**config.mk**
```make
export PLATFORM = asap7
export DESIGN_NAME = uart_debug_unit_flat
export DESIGN_NICKNAME = d
export VERILOG_FILES = /design/src/rtl/debug_pkg.sv /design/src/rtl/uart_debug_if.sv /design/src/rtl/word_assembler.sv /design/src/rtl/uart_debug_unit.sv /design/src/flat_wrapper.sv
export SDC_FILE = /design/constraint.sdc
export NUM_CORES = 1
export LEC_CHECK = 0
export ABC_AREA = 1
export BUFFER_PORTS_ARGS = -buffer_cell BUFx2_ASAP7_75t_R
export CORE_ASPECT_RATIO = 2
export CORE_MARGIN = 2
export CORE_UTILIZATION = 30
export CORNER = TC
export DETAILED_ROUTE_END_ITERATION = 16
export PLACE_DENSITY_LB_ADDON = 0.25
export SETUP_SLACK_MARGIN = 10.0
export SLEW_MARGIN = 10
export SYNTH_ARGS = -nofsm -noshare
export SYNTH_HDL_FRONTEND = slang
export SYNTH_HIERARCHICAL = 1
export SYNTH_MINIMUM_KEEP_SIZE = 0
export SYNTH_SLANG_ARGS = --single-unit
```
**constraint.sdc**
```tcl
# times in ps, capacitances in fF
create_clock -name clk -period 985 [get_ports clk]
set_input_delay 98.5 -clock clk [delete_from_list [all_inputs] [get_ports clk]]
set_output_delay 98.5 -clock clk [all_outputs]
set_load 0.5 [all_outputs]
```
**src/rtl/debug_pkg.sv**
```systemverilog
// Shared command/ack byte codes and FSM state encoding for the UART debug unit.
package debug_pkg;

  typedef enum logic [2:0] {
    StIdle,
    StLoadCnt,
    StLoadByte,
    StWrite,
    StSend
  } state_e;

  localparam logic [7:0] CmdLoad = 8'h4C;
  localparam logic [7:0] CmdRun  = 8'h52;
  localparam logic [7:0] CmdStep = 8'h53;
  localparam logic [7:0] CmdHalt = 8'h48;

  localparam logic [7:0] AckOk      = 8'h4B;
  localparam logic [7:0] AckErr     = 8'h45;
  localparam logic [7:0] AckTimeout = 8'h54;

  localparam logic [1:0] WsizeWord = 2'b10;

endpackage

```
**src/rtl/uart_debug_if.sv**
```systemverilog
// UART FIFO and instruction-memory write bundle; master is the debug unit side.
interface uart_debug_if #(
  parameter int unsigned NB_UART_DATA    = 8,
  parameter int unsigned NB_INSTRUCTION  = 32,
  parameter int unsigned IMEM_ADDR_WIDTH = 8
) ();

  logic [NB_UART_DATA-1:0]    i_rdata;
  logic                       i_rx_empty;
  logic                       o_ren;
  logic [NB_UART_DATA-1:0]    o_wdata;
  logic                       o_wen;
  logic                       i_tx_full;
  logic [NB_INSTRUCTION-1:0]  o_imem_data;
  logic [IMEM_ADDR_WIDTH-1:0] o_imem_waddr;
  logic                       o_imem_wen;
  logic [1:0]                 o_imem_wsize;

  modport master (
    input  i_rdata, i_rx_empty, i_tx_full,
    output o_ren, o_wdata, o_wen, o_imem_data, o_imem_waddr, o_imem_wen, o_imem_wsize
  );

  modport slave (
    output i_rdata, i_rx_empty, i_tx_full,
    input  o_ren, o_wdata, o_wen, o_imem_data, o_imem_waddr, o_imem_wen, o_imem_wsize
  );

endinterface

```
**src/rtl/word_assembler.sv**
```systemverilog
// Little-endian byte-to-word shift register with byte index and remaining-word counter.
module word_assembler import debug_pkg::*; #(
  parameter int unsigned NB_UART_DATA   = 8,
  parameter int unsigned NB_INSTRUCTION = 32,
  parameter int unsigned NB_COUNT       = 8
) (
  input  logic                      clk_i,
  input  logic                      rst_ni,
  input  logic                      flush_i,
  input  logic                      cnt_load_i,
  input  logic [NB_COUNT-1:0]       cnt_val_i,
  input  logic                      byte_en_i,
  input  logic [NB_UART_DATA-1:0]   byte_data_i,
  input  logic                      word_taken_i,
  output logic [NB_INSTRUCTION-1:0] word_o,
  output logic                      byte_done_o,
  output logic                      last_word_o
);

  localparam int unsigned NBytes = NB_INSTRUCTION / NB_UART_DATA;
  localparam int unsigned IdxW   = (NBytes > 1) ? $clog2(NBytes) : 1;

  logic [NB_INSTRUCTION-1:0] word_q;
  logic [IdxW-1:0]           idx_q;
  logic [NB_COUNT-1:0]       cnt_q;

  assign byte_done_o = byte_en_i && (idx_q == IdxW'(NBytes - 1));
  assign last_word_o = (cnt_q == NB_COUNT'(1));
  assign word_o      = word_q;

  always_ff @(posedge clk_i or negedge rst_ni) begin
    if (!rst_ni) begin
      word_q <= '0;
      idx_q  <= '0;
      cnt_q  <= '0;
    end else begin
      if (flush_i) begin
        idx_q <= '0;
      end else if (byte_en_i) begin
        // New bytes enter at the top so the first byte ends up in the low lane.
        word_q <= {byte_data_i, word_q[NB_INSTRUCTION-1:NB_UART_DATA]};
        idx_q  <= byte_done_o ? '0 : idx_q + 1'b1;
      end
      if (cnt_load_i) begin
        cnt_q <= cnt_val_i;
      end else if (word_taken_i) begin
        cnt_q <= cnt_q - 1'b1;
      end
    end
  end

endmodule

```
**src/rtl/uart_debug_unit.sv**
```systemverilog
// UART-driven debug controller: loads instruction memory and runs/steps/halts the CPU.
module uart_debug_unit import debug_pkg::*; #(
  parameter int unsigned NB_UART_DATA    = 8,
  parameter int unsigned NB_INSTRUCTION  = 32,
  parameter int unsigned IMEM_ADDR_WIDTH = 8,
  parameter int unsigned NB_TIMEOUT      = 20,
  parameter int unsigned TIMEOUT_CYCLES  = 1000000
) (
  input  logic       clk,
  input  logic       i_rst,
  uart_debug_if.master bus,
  output logic       o_cpu_en,
  output logic       o_running
);

  state_e                     state_q;
  logic [NB_UART_DATA-1:0]    wdata_q;
  logic                       wen_q;
  logic [NB_INSTRUCTION-1:0]  imem_data_q;
  logic [IMEM_ADDR_WIDTH-1:0] imem_waddr_q;
  logic [IMEM_ADDR_WIDTH-1:0] addr_q;
  logic                       imem_wen_q;
  logic                       running_q;
  logic                       cpu_en_q;
  logic [NB_TIMEOUT-1:0]      to_q;

  logic                       rx_state;
  logic                       load_state;
  logic                       pop;
  logic                       timeout;
  logic                       cnt_load;
  logic                       byte_en;
  logic                       flush;
  logic [NB_INSTRUCTION-1:0]  word;
  logic                       byte_done;
  logic                       last_word;

  assign rx_state   = (state_q == StIdle) || (state_q == StLoadCnt) || (state_q == StLoadByte);
  assign load_state = (state_q == StLoadCnt) || (state_q == StLoadByte);
  // The RX FIFO is first-word-fall-through: data is consumed on the popping edge.
  assign pop        = rx_state && !bus.i_rx_empty;
  assign timeout    = load_state && !pop && (to_q == NB_TIMEOUT'(TIMEOUT_CYCLES - 1));
  assign cnt_load   = (state_q == StLoadCnt) && pop && (bus.i_rdata != '0);
  assign byte_en    = (state_q == StLoadByte) && pop;
  assign flush      = timeout || (state_q == StIdle);

  word_assembler #(
    .NB_UART_DATA  (NB_UART_DATA),
    .NB_INSTRUCTION(NB_INSTRUCTION),
    .NB_COUNT      (NB_UART_DATA)
  ) u_word_assembler (
    .clk_i       (clk),
    .rst_ni      (i_rst),
    .flush_i     (flush),
    .cnt_load_i  (cnt_load),
    .cnt_val_i   (bus.i_rdata),
    .byte_en_i   (byte_en),
    .byte_data_i (bus.i_rdata),
    .word_taken_i(state_q == StWrite),
    .word_o      (word),
    .byte_done_o (byte_done),
    .last_word_o (last_word)
  );

  always_ff @(posedge clk or negedge i_rst) begin
    if (!i_rst) begin
      state_q      <= StIdle;
      wdata_q      <= '0;
      wen_q        <= 1'b0;
      imem_data_q  <= '0;
      imem_waddr_q <= '0;
      addr_q       <= '0;
      imem_wen_q   <= 1'b0;
      running_q    <= 1'b0;
      cpu_en_q     <= 1'b0;
      to_q         <= '0;
    end else begin
      wen_q      <= 1'b0;
      imem_wen_q <= 1'b0;
      cpu_en_q   <= running_q;
      case (state_q)
        StIdle: begin
          to_q <= '0;
          if (pop) begin
            state_q <= StSend;
            case (bus.i_rdata)
              CmdLoad: begin
                if (running_q) wdata_q <= AckErr;
                else           state_q <= StLoadCnt;
              end
              CmdRun: begin
                running_q <= 1'b1;
                cpu_en_q  <= 1'b1;
                wdata_q   <= AckOk;
              end
              CmdStep: begin
                if (running_q) begin
                  wdata_q <= AckErr;
                end else begin
                  cpu_en_q <= 1'b1;
                  wdata_q  <= AckOk;
                end
              end
              CmdHalt: begin
                running_q <= 1'b0;
                cpu_en_q  <= 1'b0;
                wdata_q   <= AckOk;
              end
              default: wdata_q <= AckErr;
            endcase
          end
        end
        StLoadCnt: begin
          if (pop) begin
            to_q <= '0;
            if (bus.i_rdata == '0) begin
              wdata_q <= AckOk;
              state_q <= StSend;
            end else begin
              addr_q  <= '0;
              state_q <= StLoadByte;
            end
          end else if (timeout) begin
            to_q    <= '0;
            wdata_q <= AckTimeout;
            state_q <= StSend;
          end else begin
            to_q <= to_q + 1'b1;
          end
        end
        StLoadByte: begin
          if (pop) begin
            to_q <= '0;
            if (byte_done) state_q <= StWrite;
          end else if (timeout) begin
            to_q    <= '0;
            wdata_q <= AckTimeout;
            state_q <= StSend;
          end else begin
            to_q <= to_q + 1'b1;
          end
        end
        StWrite: begin
          to_q         <= '0;
          imem_wen_q   <= 1'b1;
          imem_data_q  <= word;
          imem_waddr_q <= addr_q;
          addr_q       <= addr_q + IMEM_ADDR_WIDTH'(4);
          if (last_word) begin
            wdata_q <= AckOk;
            state_q <= StSend;
          end else begin
            state_q <= StLoadByte;
          end
        end
        StSend: begin
          if (!bus.i_tx_full) begin
            wen_q   <= 1'b1;
            state_q <= StIdle;
          end
        end
        default: state_q <= StIdle;
      endcase
    end
  end

  assign bus.o_ren        = pop;
  assign bus.o_wdata      = wdata_q;
  assign bus.o_wen        = wen_q;
  assign bus.o_imem_data  = imem_data_q;
  assign bus.o_imem_waddr = imem_waddr_q;
  assign bus.o_imem_wen   = imem_wen_q;
  assign bus.o_imem_wsize = WsizeWord;
  assign o_cpu_en         = cpu_en_q;
  assign o_running        = running_q;

endmodule

```
**src/flat_wrapper.sv**
```systemverilog
// flat-port wrapper written by rule: the top's interface ports become plain ports
module uart_debug_unit_flat import debug_pkg::*;
#(
  parameter int unsigned NB_UART_DATA    = 8,
  parameter int unsigned NB_INSTRUCTION  = 32,
  parameter int unsigned IMEM_ADDR_WIDTH = 8,
  parameter int unsigned NB_TIMEOUT      = 20,
  parameter int unsigned TIMEOUT_CYCLES  = 1000000
)
  (clk, i_rst, o_cpu_en, o_running, bus_i_rdata, bus_i_rx_empty, bus_i_tx_full, bus_o_ren, bus_o_wdata, bus_o_wen, bus_o_imem_data, bus_o_imem_waddr, bus_o_imem_wen, bus_o_imem_wsize);
  uart_debug_if #(.NB_UART_DATA(NB_UART_DATA), .NB_INSTRUCTION(NB_INSTRUCTION), .IMEM_ADDR_WIDTH(IMEM_ADDR_WIDTH)) bus_i ();
  input  logic clk;
  input  logic i_rst;
  output logic o_cpu_en;
  output logic o_running;
  input wire logic [$bits(bus_i.i_rdata)-1:0] bus_i_rdata;
  input wire logic [$bits(bus_i.i_rx_empty)-1:0] bus_i_rx_empty;
  input wire logic [$bits(bus_i.i_tx_full)-1:0] bus_i_tx_full;
  output wire logic [$bits(bus_i.o_ren)-1:0] bus_o_ren;
  output wire logic [$bits(bus_i.o_wdata)-1:0] bus_o_wdata;
  output wire logic [$bits(bus_i.o_wen)-1:0] bus_o_wen;
  output wire logic [$bits(bus_i.o_imem_data)-1:0] bus_o_imem_data;
  output wire logic [$bits(bus_i.o_imem_waddr)-1:0] bus_o_imem_waddr;
  output wire logic [$bits(bus_i.o_imem_wen)-1:0] bus_o_imem_wen;
  output wire logic [$bits(bus_i.o_imem_wsize)-1:0] bus_o_imem_wsize;
  assign bus_i.i_rdata = bus_i_rdata;
  assign bus_i.i_rx_empty = bus_i_rx_empty;
  assign bus_i.i_tx_full = bus_i_tx_full;
  assign bus_o_ren = bus_i.o_ren;
  assign bus_o_wdata = bus_i.o_wdata;
  assign bus_o_wen = bus_i.o_wen;
  assign bus_o_imem_data = bus_i.o_imem_data;
  assign bus_o_imem_waddr = bus_i.o_imem_waddr;
  assign bus_o_imem_wen = bus_i.o_imem_wen;
  assign bus_o_imem_wsize = bus_i.o_imem_wsize;
  uart_debug_unit #(.NB_UART_DATA(NB_UART_DATA), .NB_INSTRUCTION(NB_INSTRUCTION), .IMEM_ADDR_WIDTH(IMEM_ADDR_WIDTH), .NB_TIMEOUT(NB_TIMEOUT), .TIMEOUT_CYCLES(TIMEOUT_CYCLES)) u_core (.clk(clk), .i_rst(i_rst), .bus(bus_i), .o_cpu_en(o_cpu_en), .o_running(o_running));
endmodule
```
==> impl_metrics.toml, run 1 <==
[run_status]
status = "completed"

[critical_path]
cp-startpoint = "u_core/state_q[1]"
crit_type = "reg -> reg"
startpoint_type = "register"
r2r_slack_ps = 524
rr_worst_depth = 9
reg2reg_to = "u_core/u_word_assembler/word_o[25]"
arrival_ps = 528
endpoint = "u_core/u_word_assembler/word_o[25]"
cp_max_fo = 66
critPathRequiredTime_ps = 1052
crit_path_end_kind = "register"
rr_startpoint = "u_core/state_q[1]"

[sta]
max_freq_mhz = 2170
fin_skew_ps = 6.833
worst_slack_ps = 524.1
maxSlewViolCount = 0
period_minus_slack_ps = 460.9
worst_pin_slew_ps = 235.5
fin_setup_tns_ps = 0
setup_viol = 0
hold_slack_ps = 43.22
rsz0062_at_grt = "no"
finalHoldViolCount = 0
slew-limit-headroom_pct = 26.40
post-route-period-util_pct = 46.79

[power_and_ir_drop]
p_leak_nw = 79.91
power_density_nw_per_um2 = 3319
max-vdd-ir-drop_mv = 1.283
total_power_uw = 384.9

[route]
initialDrtViolationCount = 101
drc_errors = 0
drt.antenna.violating_nets = 0
routedWlPerCell_um = 1.849
finalWirelength_mm = 1.973
firstDrtPassIters = 4
vias_per_cell = 5.693
vias = 6074

[layout]
instances_no_fill = 1067
syn_to_final_growth_pct = 19.79
final_util_pct = 36.55
drive_gt1_share_pct = 19.18
final_nets = 883
final_common_cell = "INVx1"
diodes = 0
post-route-cell-area_sq_um = 116.0
final_cell_mix = "133 x INVx1, 122 x TIEHIx1, 121 x DFFASRHQNx1, 84 x NOR2x1, 73 x AO21x1"

[die]
initial_utilization_pct = 30.51
rows = 93
core_region_area_sq_um = 317.3
die_area_sq_um = 491.1
die_y_um = 29.40
die_w_um = 16.70
io_pins = 67

[clocking]
cts_root_buf = "BUFx8"
hold_buffers = 0
tritoncts = "built"
cts_max_path_buffers = 2
cts_buffers = 17
clk_pin_slew_ps = 11
htreeDepth = 4
clk_latency_ps = 79
cts_sinks = 121
ctsResizeCount = 0
postCtsSetupRepairBufs = 0

[synthesis]
ys_seq_elements = 121
avgSynthCellArea_sq_um = 0.1397
yosys_warnings = 34
netlist_instances = 693
syn_area_sq_um = 96.81
yosysSeqAreaShare_pct = 47.38
synth.distinct_cells = 36

[global_routing]
grt_overflow = 0
grt_max_degree = 67
grt_pass1_vias = 5713
track_usage_pct = 5.009
grt_pass1_wl_mm = 3.108

[place]
hpwl_mm = 1.467
dp_cells = 1038
gp_congestion = 0.5452
place_area_sq_um = 109.2
dp_slack_ps = 535.5
io_buffers = 62

[run]
cap_viol_max_count = 0

[hold_path]
hp-class = "in -> async"
## worst min path at each step
stage / from / endpoint / slack, ps
6_report: i_rst / u_core/bus.o_imem_data[14] / 43
5_1_grt: bus_i_tx_full / u_core/bus.o_wen / 44
4_1_cts: bus_i_tx_full / u_core/bus.o_wen / 45
3_5_place_dp: u_core/bus.o_wdata[5] / u_core/bus.o_wdata[5] / 57
3_3_place_gp: u_core/bus.o_wdata[7] / u_core/bus.o_wdata[7] / 56
2_1_floorplan: u_core/bus.o_wdata[5] / u_core/bus.o_wdata[5] / 54
## worst max-delay path, stage by stage (launching register included)
cell and delay, ps:
DFFASRHQNx1 101, AOI21x1 43, OAI21x1 30, NOR2x2 21, AOI21x1 36, INVx1 31
NOR2x2 14, BUFx3 82, NOR2x1 30, AO21x2 31
## power breakdown
group          total (mW)  switching, mW  internal [mW]  leakage (nW)
Sequential          0.130        0.00792          0.122          21.1
Combinational      0.0503         0.0317         0.0185          48.5
Clock               0.204         0.0646          0.140          10.3
## cells by family (layout without fill, tap and decap cells)
group | Yosys count | in the layout | share of synthesized area, %
buf+inv | 170 | 236 | 9.955
compound gates | 144 | 144 | 15.15
flops | 121 | 121 | 47.38
other cells | 3 | 125 | 0.1355
simple gates | 247 | 247 | 26.05
xor+xnor | 8 | 8 | 1.325
## registers in the layout (all words and copies together), names as in the netlist
name and flops:
u_core/u_word_assembler/cnt_q 8, u_core/bus.o_imem_waddr 6, u_core/to_q 20, u_core/state_q 3, u_core/bus.o_imem_data 32, u_core/bus.o_wdata 8, u_core/addr_q 6, u_core/u_word_assembler/idx_q 2
u_core/u_word_assembler/word_o 32, u_core/o_cpu_en 1, u_core/o_running 1, u_core/bus.o_wen 1, u_core/bus.o_imem_wen 1
## routing by layer
| layer | vias to the layer above | track usage [%] | wire, um |
|---|---|---|---|
| M1 | 2387 | - | - |
| M2 | 3459 | 9.541 | 716 |
| M3 | 185 | 11.19 | 1094 |
| M4 | 43 | 1.790 | 108 |
| M5 | 0 | 1.673 | 53 |
| M6 | 0 | 0 | 0 |
| M7 | - | 0 | 0 |
## Yosys cell counts
| library cell | n | area, sq um |
|---|---|---|
| AND4x1 | 6 | 0.6124 |
| AO21x1 | 73 | 6.386 |
| NOR3x1 | 7 | 1.123 |
| INVx1 | 133 | 5.817 |
| OR2x2 | 4 | 0.3499 |
| XOR2x2 | 7 | 1.123 |
| BUFx3 | 6 | 0.5249 |
| TIEHIx1 | 2 | 0.08748 |
| NOR2x2 | 13 | 1.895 |
| XNOR2x2 | 1 | 0.1604 |
| BUFx12f | 5 | 1.312 |
| NAND2x2 | 6 | 0.8748 |
| TIELOx1 | 1 | 0.04374 |
| INVx2 | 7 | 0.4082 |
| AND3x1 | 45 | 3.937 |
| OR4x1 | 1 | 0.1021 |
| BUFx2 | 16 | 1.166 |
| AO221x1 | 1 | 0.1458 |
| NAND2x1 | 43 | 3.762 |
| BUFx6f | 1 | 0.1458 |
| INVx8 | 1 | 0.1458 |
| BUFx4f | 1 | 0.1166 |
| AND2x2 | 14 | 1.225 |
| NAND3x1 | 12 | 1.925 |
| AOI21x1 | 15 | 1.750 |
| AOI22x1 | 5 | 0.7290 |
| AO22x1 | 2 | 0.2624 |
| OR3x1 | 7 | 0.6124 |
| AO32x1 | 1 | 0.1166 |
| NOR2x1 | 84 | 7.348 |
| OAI21x1 | 30 | 3.499 |
| OAI22x1 | 1 | 0.1458 |
| OA21x2 | 4 | 0.4082 |
| DFFASRHQNx1 | 121 | 45.87 |
| NOR3x2 | 5 | 1.458 |
| AO21x2 | 12 | 1.225 |
## layout make-up
cell class,count,area (sq um)
fillers,1628,201.3
clock buffers,28,6.707
clock inverters,1,0.07290
multi-input cells,399,41.17
inverters,141,6.371
well taps,186,5.424
tie cells,125,5.468
flip-flops and latches,121,45.87
repair buffers,66,4.884
Note: power is estimated with default switching activity, not from simulation.
==> run 2, diff against run 1 <==
Settings changed: ABC_AREA 1 to 0.
Clock period 985 ps to 405 ps, I/O delays scaled along.
==> run 2 against run 1 <==
Effect of this change:
- first-iteration DRC count rose by 47%
- via count fell by 3.6%
- clock-buffer cell count fell by 3
- wire length fell by 1.4%
- non-clock buffer count rose by 16
- combinational power rose to 3.4 times the previous value
- power rose to 2.5 times the previous value
- sequential power rose by 110%
- largest power group unchanged
- highest routed layer unchanged
==> impl_metrics.toml, run 2 <==
[clocking]
htreeDepth = 4
clk_latency_ps = 80
cts_max_path_buffers = 2
clk_pin_slew_ps = 12
cts_root_buf = "BUFx8"
ctsResizeCount = 0
cts_buffers = 17
postCtsSetupRepairBufs = 0
cts_sinks = 121
hold_buffers = 7
tritoncts = "built"

[critical_path]
crit_path_end_kind = "register"
crit_type = "reg -> reg"
arrival_ps = 422
cp_max_fo = 32
startpoint_type = "register"
rr_worst_depth = 7
critPathRequiredTime_ps = 461
worst-path-buf-inv = 1
rr_startpoint = "u_core/state_q[0]"
crit_family = "simple AND/OR/NAND/NOR gates"
reg2reg_to = "u_core/u_word_assembler/word_o[5]"
cpMaxStageDelayCell = "DFFASRHQNx1"
r2r_slack_ps = 39
cp_slowest_stage_delay_ps = 76
path_cells = "XOR2x2 > AND5x1 > NAND3x1 > NAND2x1 > INVx3 > NAND2x2 > OA21x2"

[synthesis]
syn_area_sq_um = 88.75
synth.distinct_cells = 47
yosys.area.top_type = "DFFASRHQNx1"
ys_seq_elements = 121
yosys_warnings = 34
synth-main-ff-cell = "DFFASRHQNx1"
netlist_top_cells_count = "121 x DFFASRHQNx1, 115 x INVx1, 81 x AO21x1, 55 x AND2x2, 34 x OA21x2"
netlist_instances = 613
yosysMostFrequentCell = "DFFASRHQNx1"
synth_top_area_share_pct = 51.68
avgSynthCellArea_sq_um = 0.1448
synthArstFlopShare_pct = 100.0
yosysSeqAreaShare_pct = 51.68
ys_top_cells_by_area = "DFFASRHQNx1 52%, AO21x1 8.0%, INVx1 5.7%"

[route]
routedWlPerCell_um = 1.962
firstDrtPassIters = 4
drc_errors = 0
vias = 5854
initialDrtViolationCount = 148
finalWirelength_mm = 1.946
vias_per_cell = 5.901
drt.antenna.violating_nets = 0

[global_routing]
grt_pass1_wl_mm = 3.044
grt_max_degree = 90
grt_overflow = 0
grt_pass1_vias = 5545
track_usage_pct = 5.297

[layout]
syn_to_final_growth_pct = 23.82
final_nets = 813
instances_no_fill = 992
diodes = 0
drive_gt1_share_pct = 28.87
final_common_cell = "TIEHIx1"
final_cell_mix = "122 x TIEHIx1, 121 x DFFASRHQNx1, 114 x INVx1, 81 x AO21x1, 70 x BUFx2"

[hold_path]
holdPathEnd = "u_core/o_running"
hold_start = "bus_i_rdata[0]"
worstHoldPathCells = 3
hp-class = "in -> reg"

[power_and_ir_drop]
power_density_nw_per_um2 = 8845
total_power_uw = 972.0
max-vdd-ir-drop_mv = 3.650
p_leak_nw = 85.18

[sta]
finalHoldViolCount = 0
slew-limit-headroom_pct = 42.98
fin_skew_ps = 7.874
period_minus_slack_ps = 366.5
worst_pin_slew_ps = 182.5
rsz0062_at_grt = "no"
setup_viol = 0
post-route-period-util_pct = 90.49
fin_setup_tns_ps = 0
maxSlewViolCount = 0
max_freq_mhz = 2729

[place]
io_buffers = 62
gp_congestion = 0.5684
dp_cells = 952
hpwl_mm = 1.430

[die]
initial_utilization_pct = 30.53
die_w_um = 16.16
die_y_um = 28.32
core_region_area_sq_um = 290.7
die_area_sq_um = 457.7
rows = 89
io_pins = 67

[run]
cap_viol_max_count = 0

[run_status]
status = "completed"
## run 2: changes by cell type after synthesis, sizes merged, moves of 8 or more
cell / delta
OR3: +8
AND3: -21
OR4: +10
NAND3: -11
OA21: +30
NAND2: -29
OAI21: -18
INV: -25
AOI21: -9
AND2: +41
NOR2: -90
## run 2: kinds of logic after synthesis
kind of cell / share of synthesized area (%)
flip-flops: 51.68
buffers and inverters: 9.184
other: 0.1479
AO/OA/AOI/OAI: 18.47
XOR/XNOR: 2.546
AND/OR/NAND/NOR: 17.97
## run 2: layer usage
metal | vias to the layer above | global-route usage [%] | routed length [um]
M1 | 2268 | - | -
M2 | 3364 | 9.841 | 686
M3 | 175 | 12.16 | 1094
M4 | 47 | 1.716 | 105
M5 | 0 | 1.852 | 59
M6 | 0 | 0 | 0
M7 | - | 0 | 0
## run 2: cell type report
class | count | area (sq um)
sequential | 121 | 45.87
fill | 1504 | 180.8
clock inverter | 7 | 0.6124
tie | 125 | 5.468
multi-input combinational | 338 | 34.60
inverter | 116 | 5.118
tap | 178 | 5.190
timing repair buffer | 82 | 6.284
clock buffer | 25 | 6.751
## run 2: tightest hold or removal path: cells and delay by family
family	cells	cell delay, ps
AO/OA/AOI/OAI	1	24
buffers and inverters	1	20
AND/OR/NAND/NOR	1	8
## run 2: worst max path at each step
stage / from / endpoint / slack, ps / cells past startpoint
after CTS: u_core/state_q[0] / u_core/u_word_assembler/word_o[20] / 38 / 7
after global placement: u_core/state_q[0] / u_core/u_word_assembler/word_o[22] / 43 / 7
after global routing: u_core/to_q[6] / u_core/u_word_assembler/word_o[22] / 23 / 7
final: u_core/state_q[0] / u_core/u_word_assembler/word_o[5] / 39 / 7
after detailed placement: u_core/state_q[0] / u_core/u_word_assembler/word_o[5] / 44 / 7
after floorplan: u_core/state_q[2] / u_core/state_q[0] / 24 / 13
## run 2: stage by stage
| step | area [sq um] | hold WS, ps | setup slack (ps) | utilization (%) |
|---|---|---|---|---|
| floorplan | 94.08 | 19.34 | 23.94 | - |
| global placement | 101.9 | 54.73 | 43.24 | 35.07 |
| detailed placement | 101.9 | 54.71 | 44.08 | 35.07 |
| CTS | 109.8 | 1.215 | 37.87 | 37.78 |
| global route | 109.9 | 1.799 | 22.98 | 37.81 |
| finish | 109.9 | 3.470 | 38.51 | 37.81 |
## run 2: report_power, final
| part | leakage (nW) | internal [mW] | total [mW] | switching, mW |
|---|---|---|---|---|
| clock network | 11.2 | 0.356 | 0.530 | 0.174 |
| registers | 17.9 | 0.253 | 0.269 | 0.0162 |
| logic | 56.1 | 0.0648 | 0.173 | 0.108 |
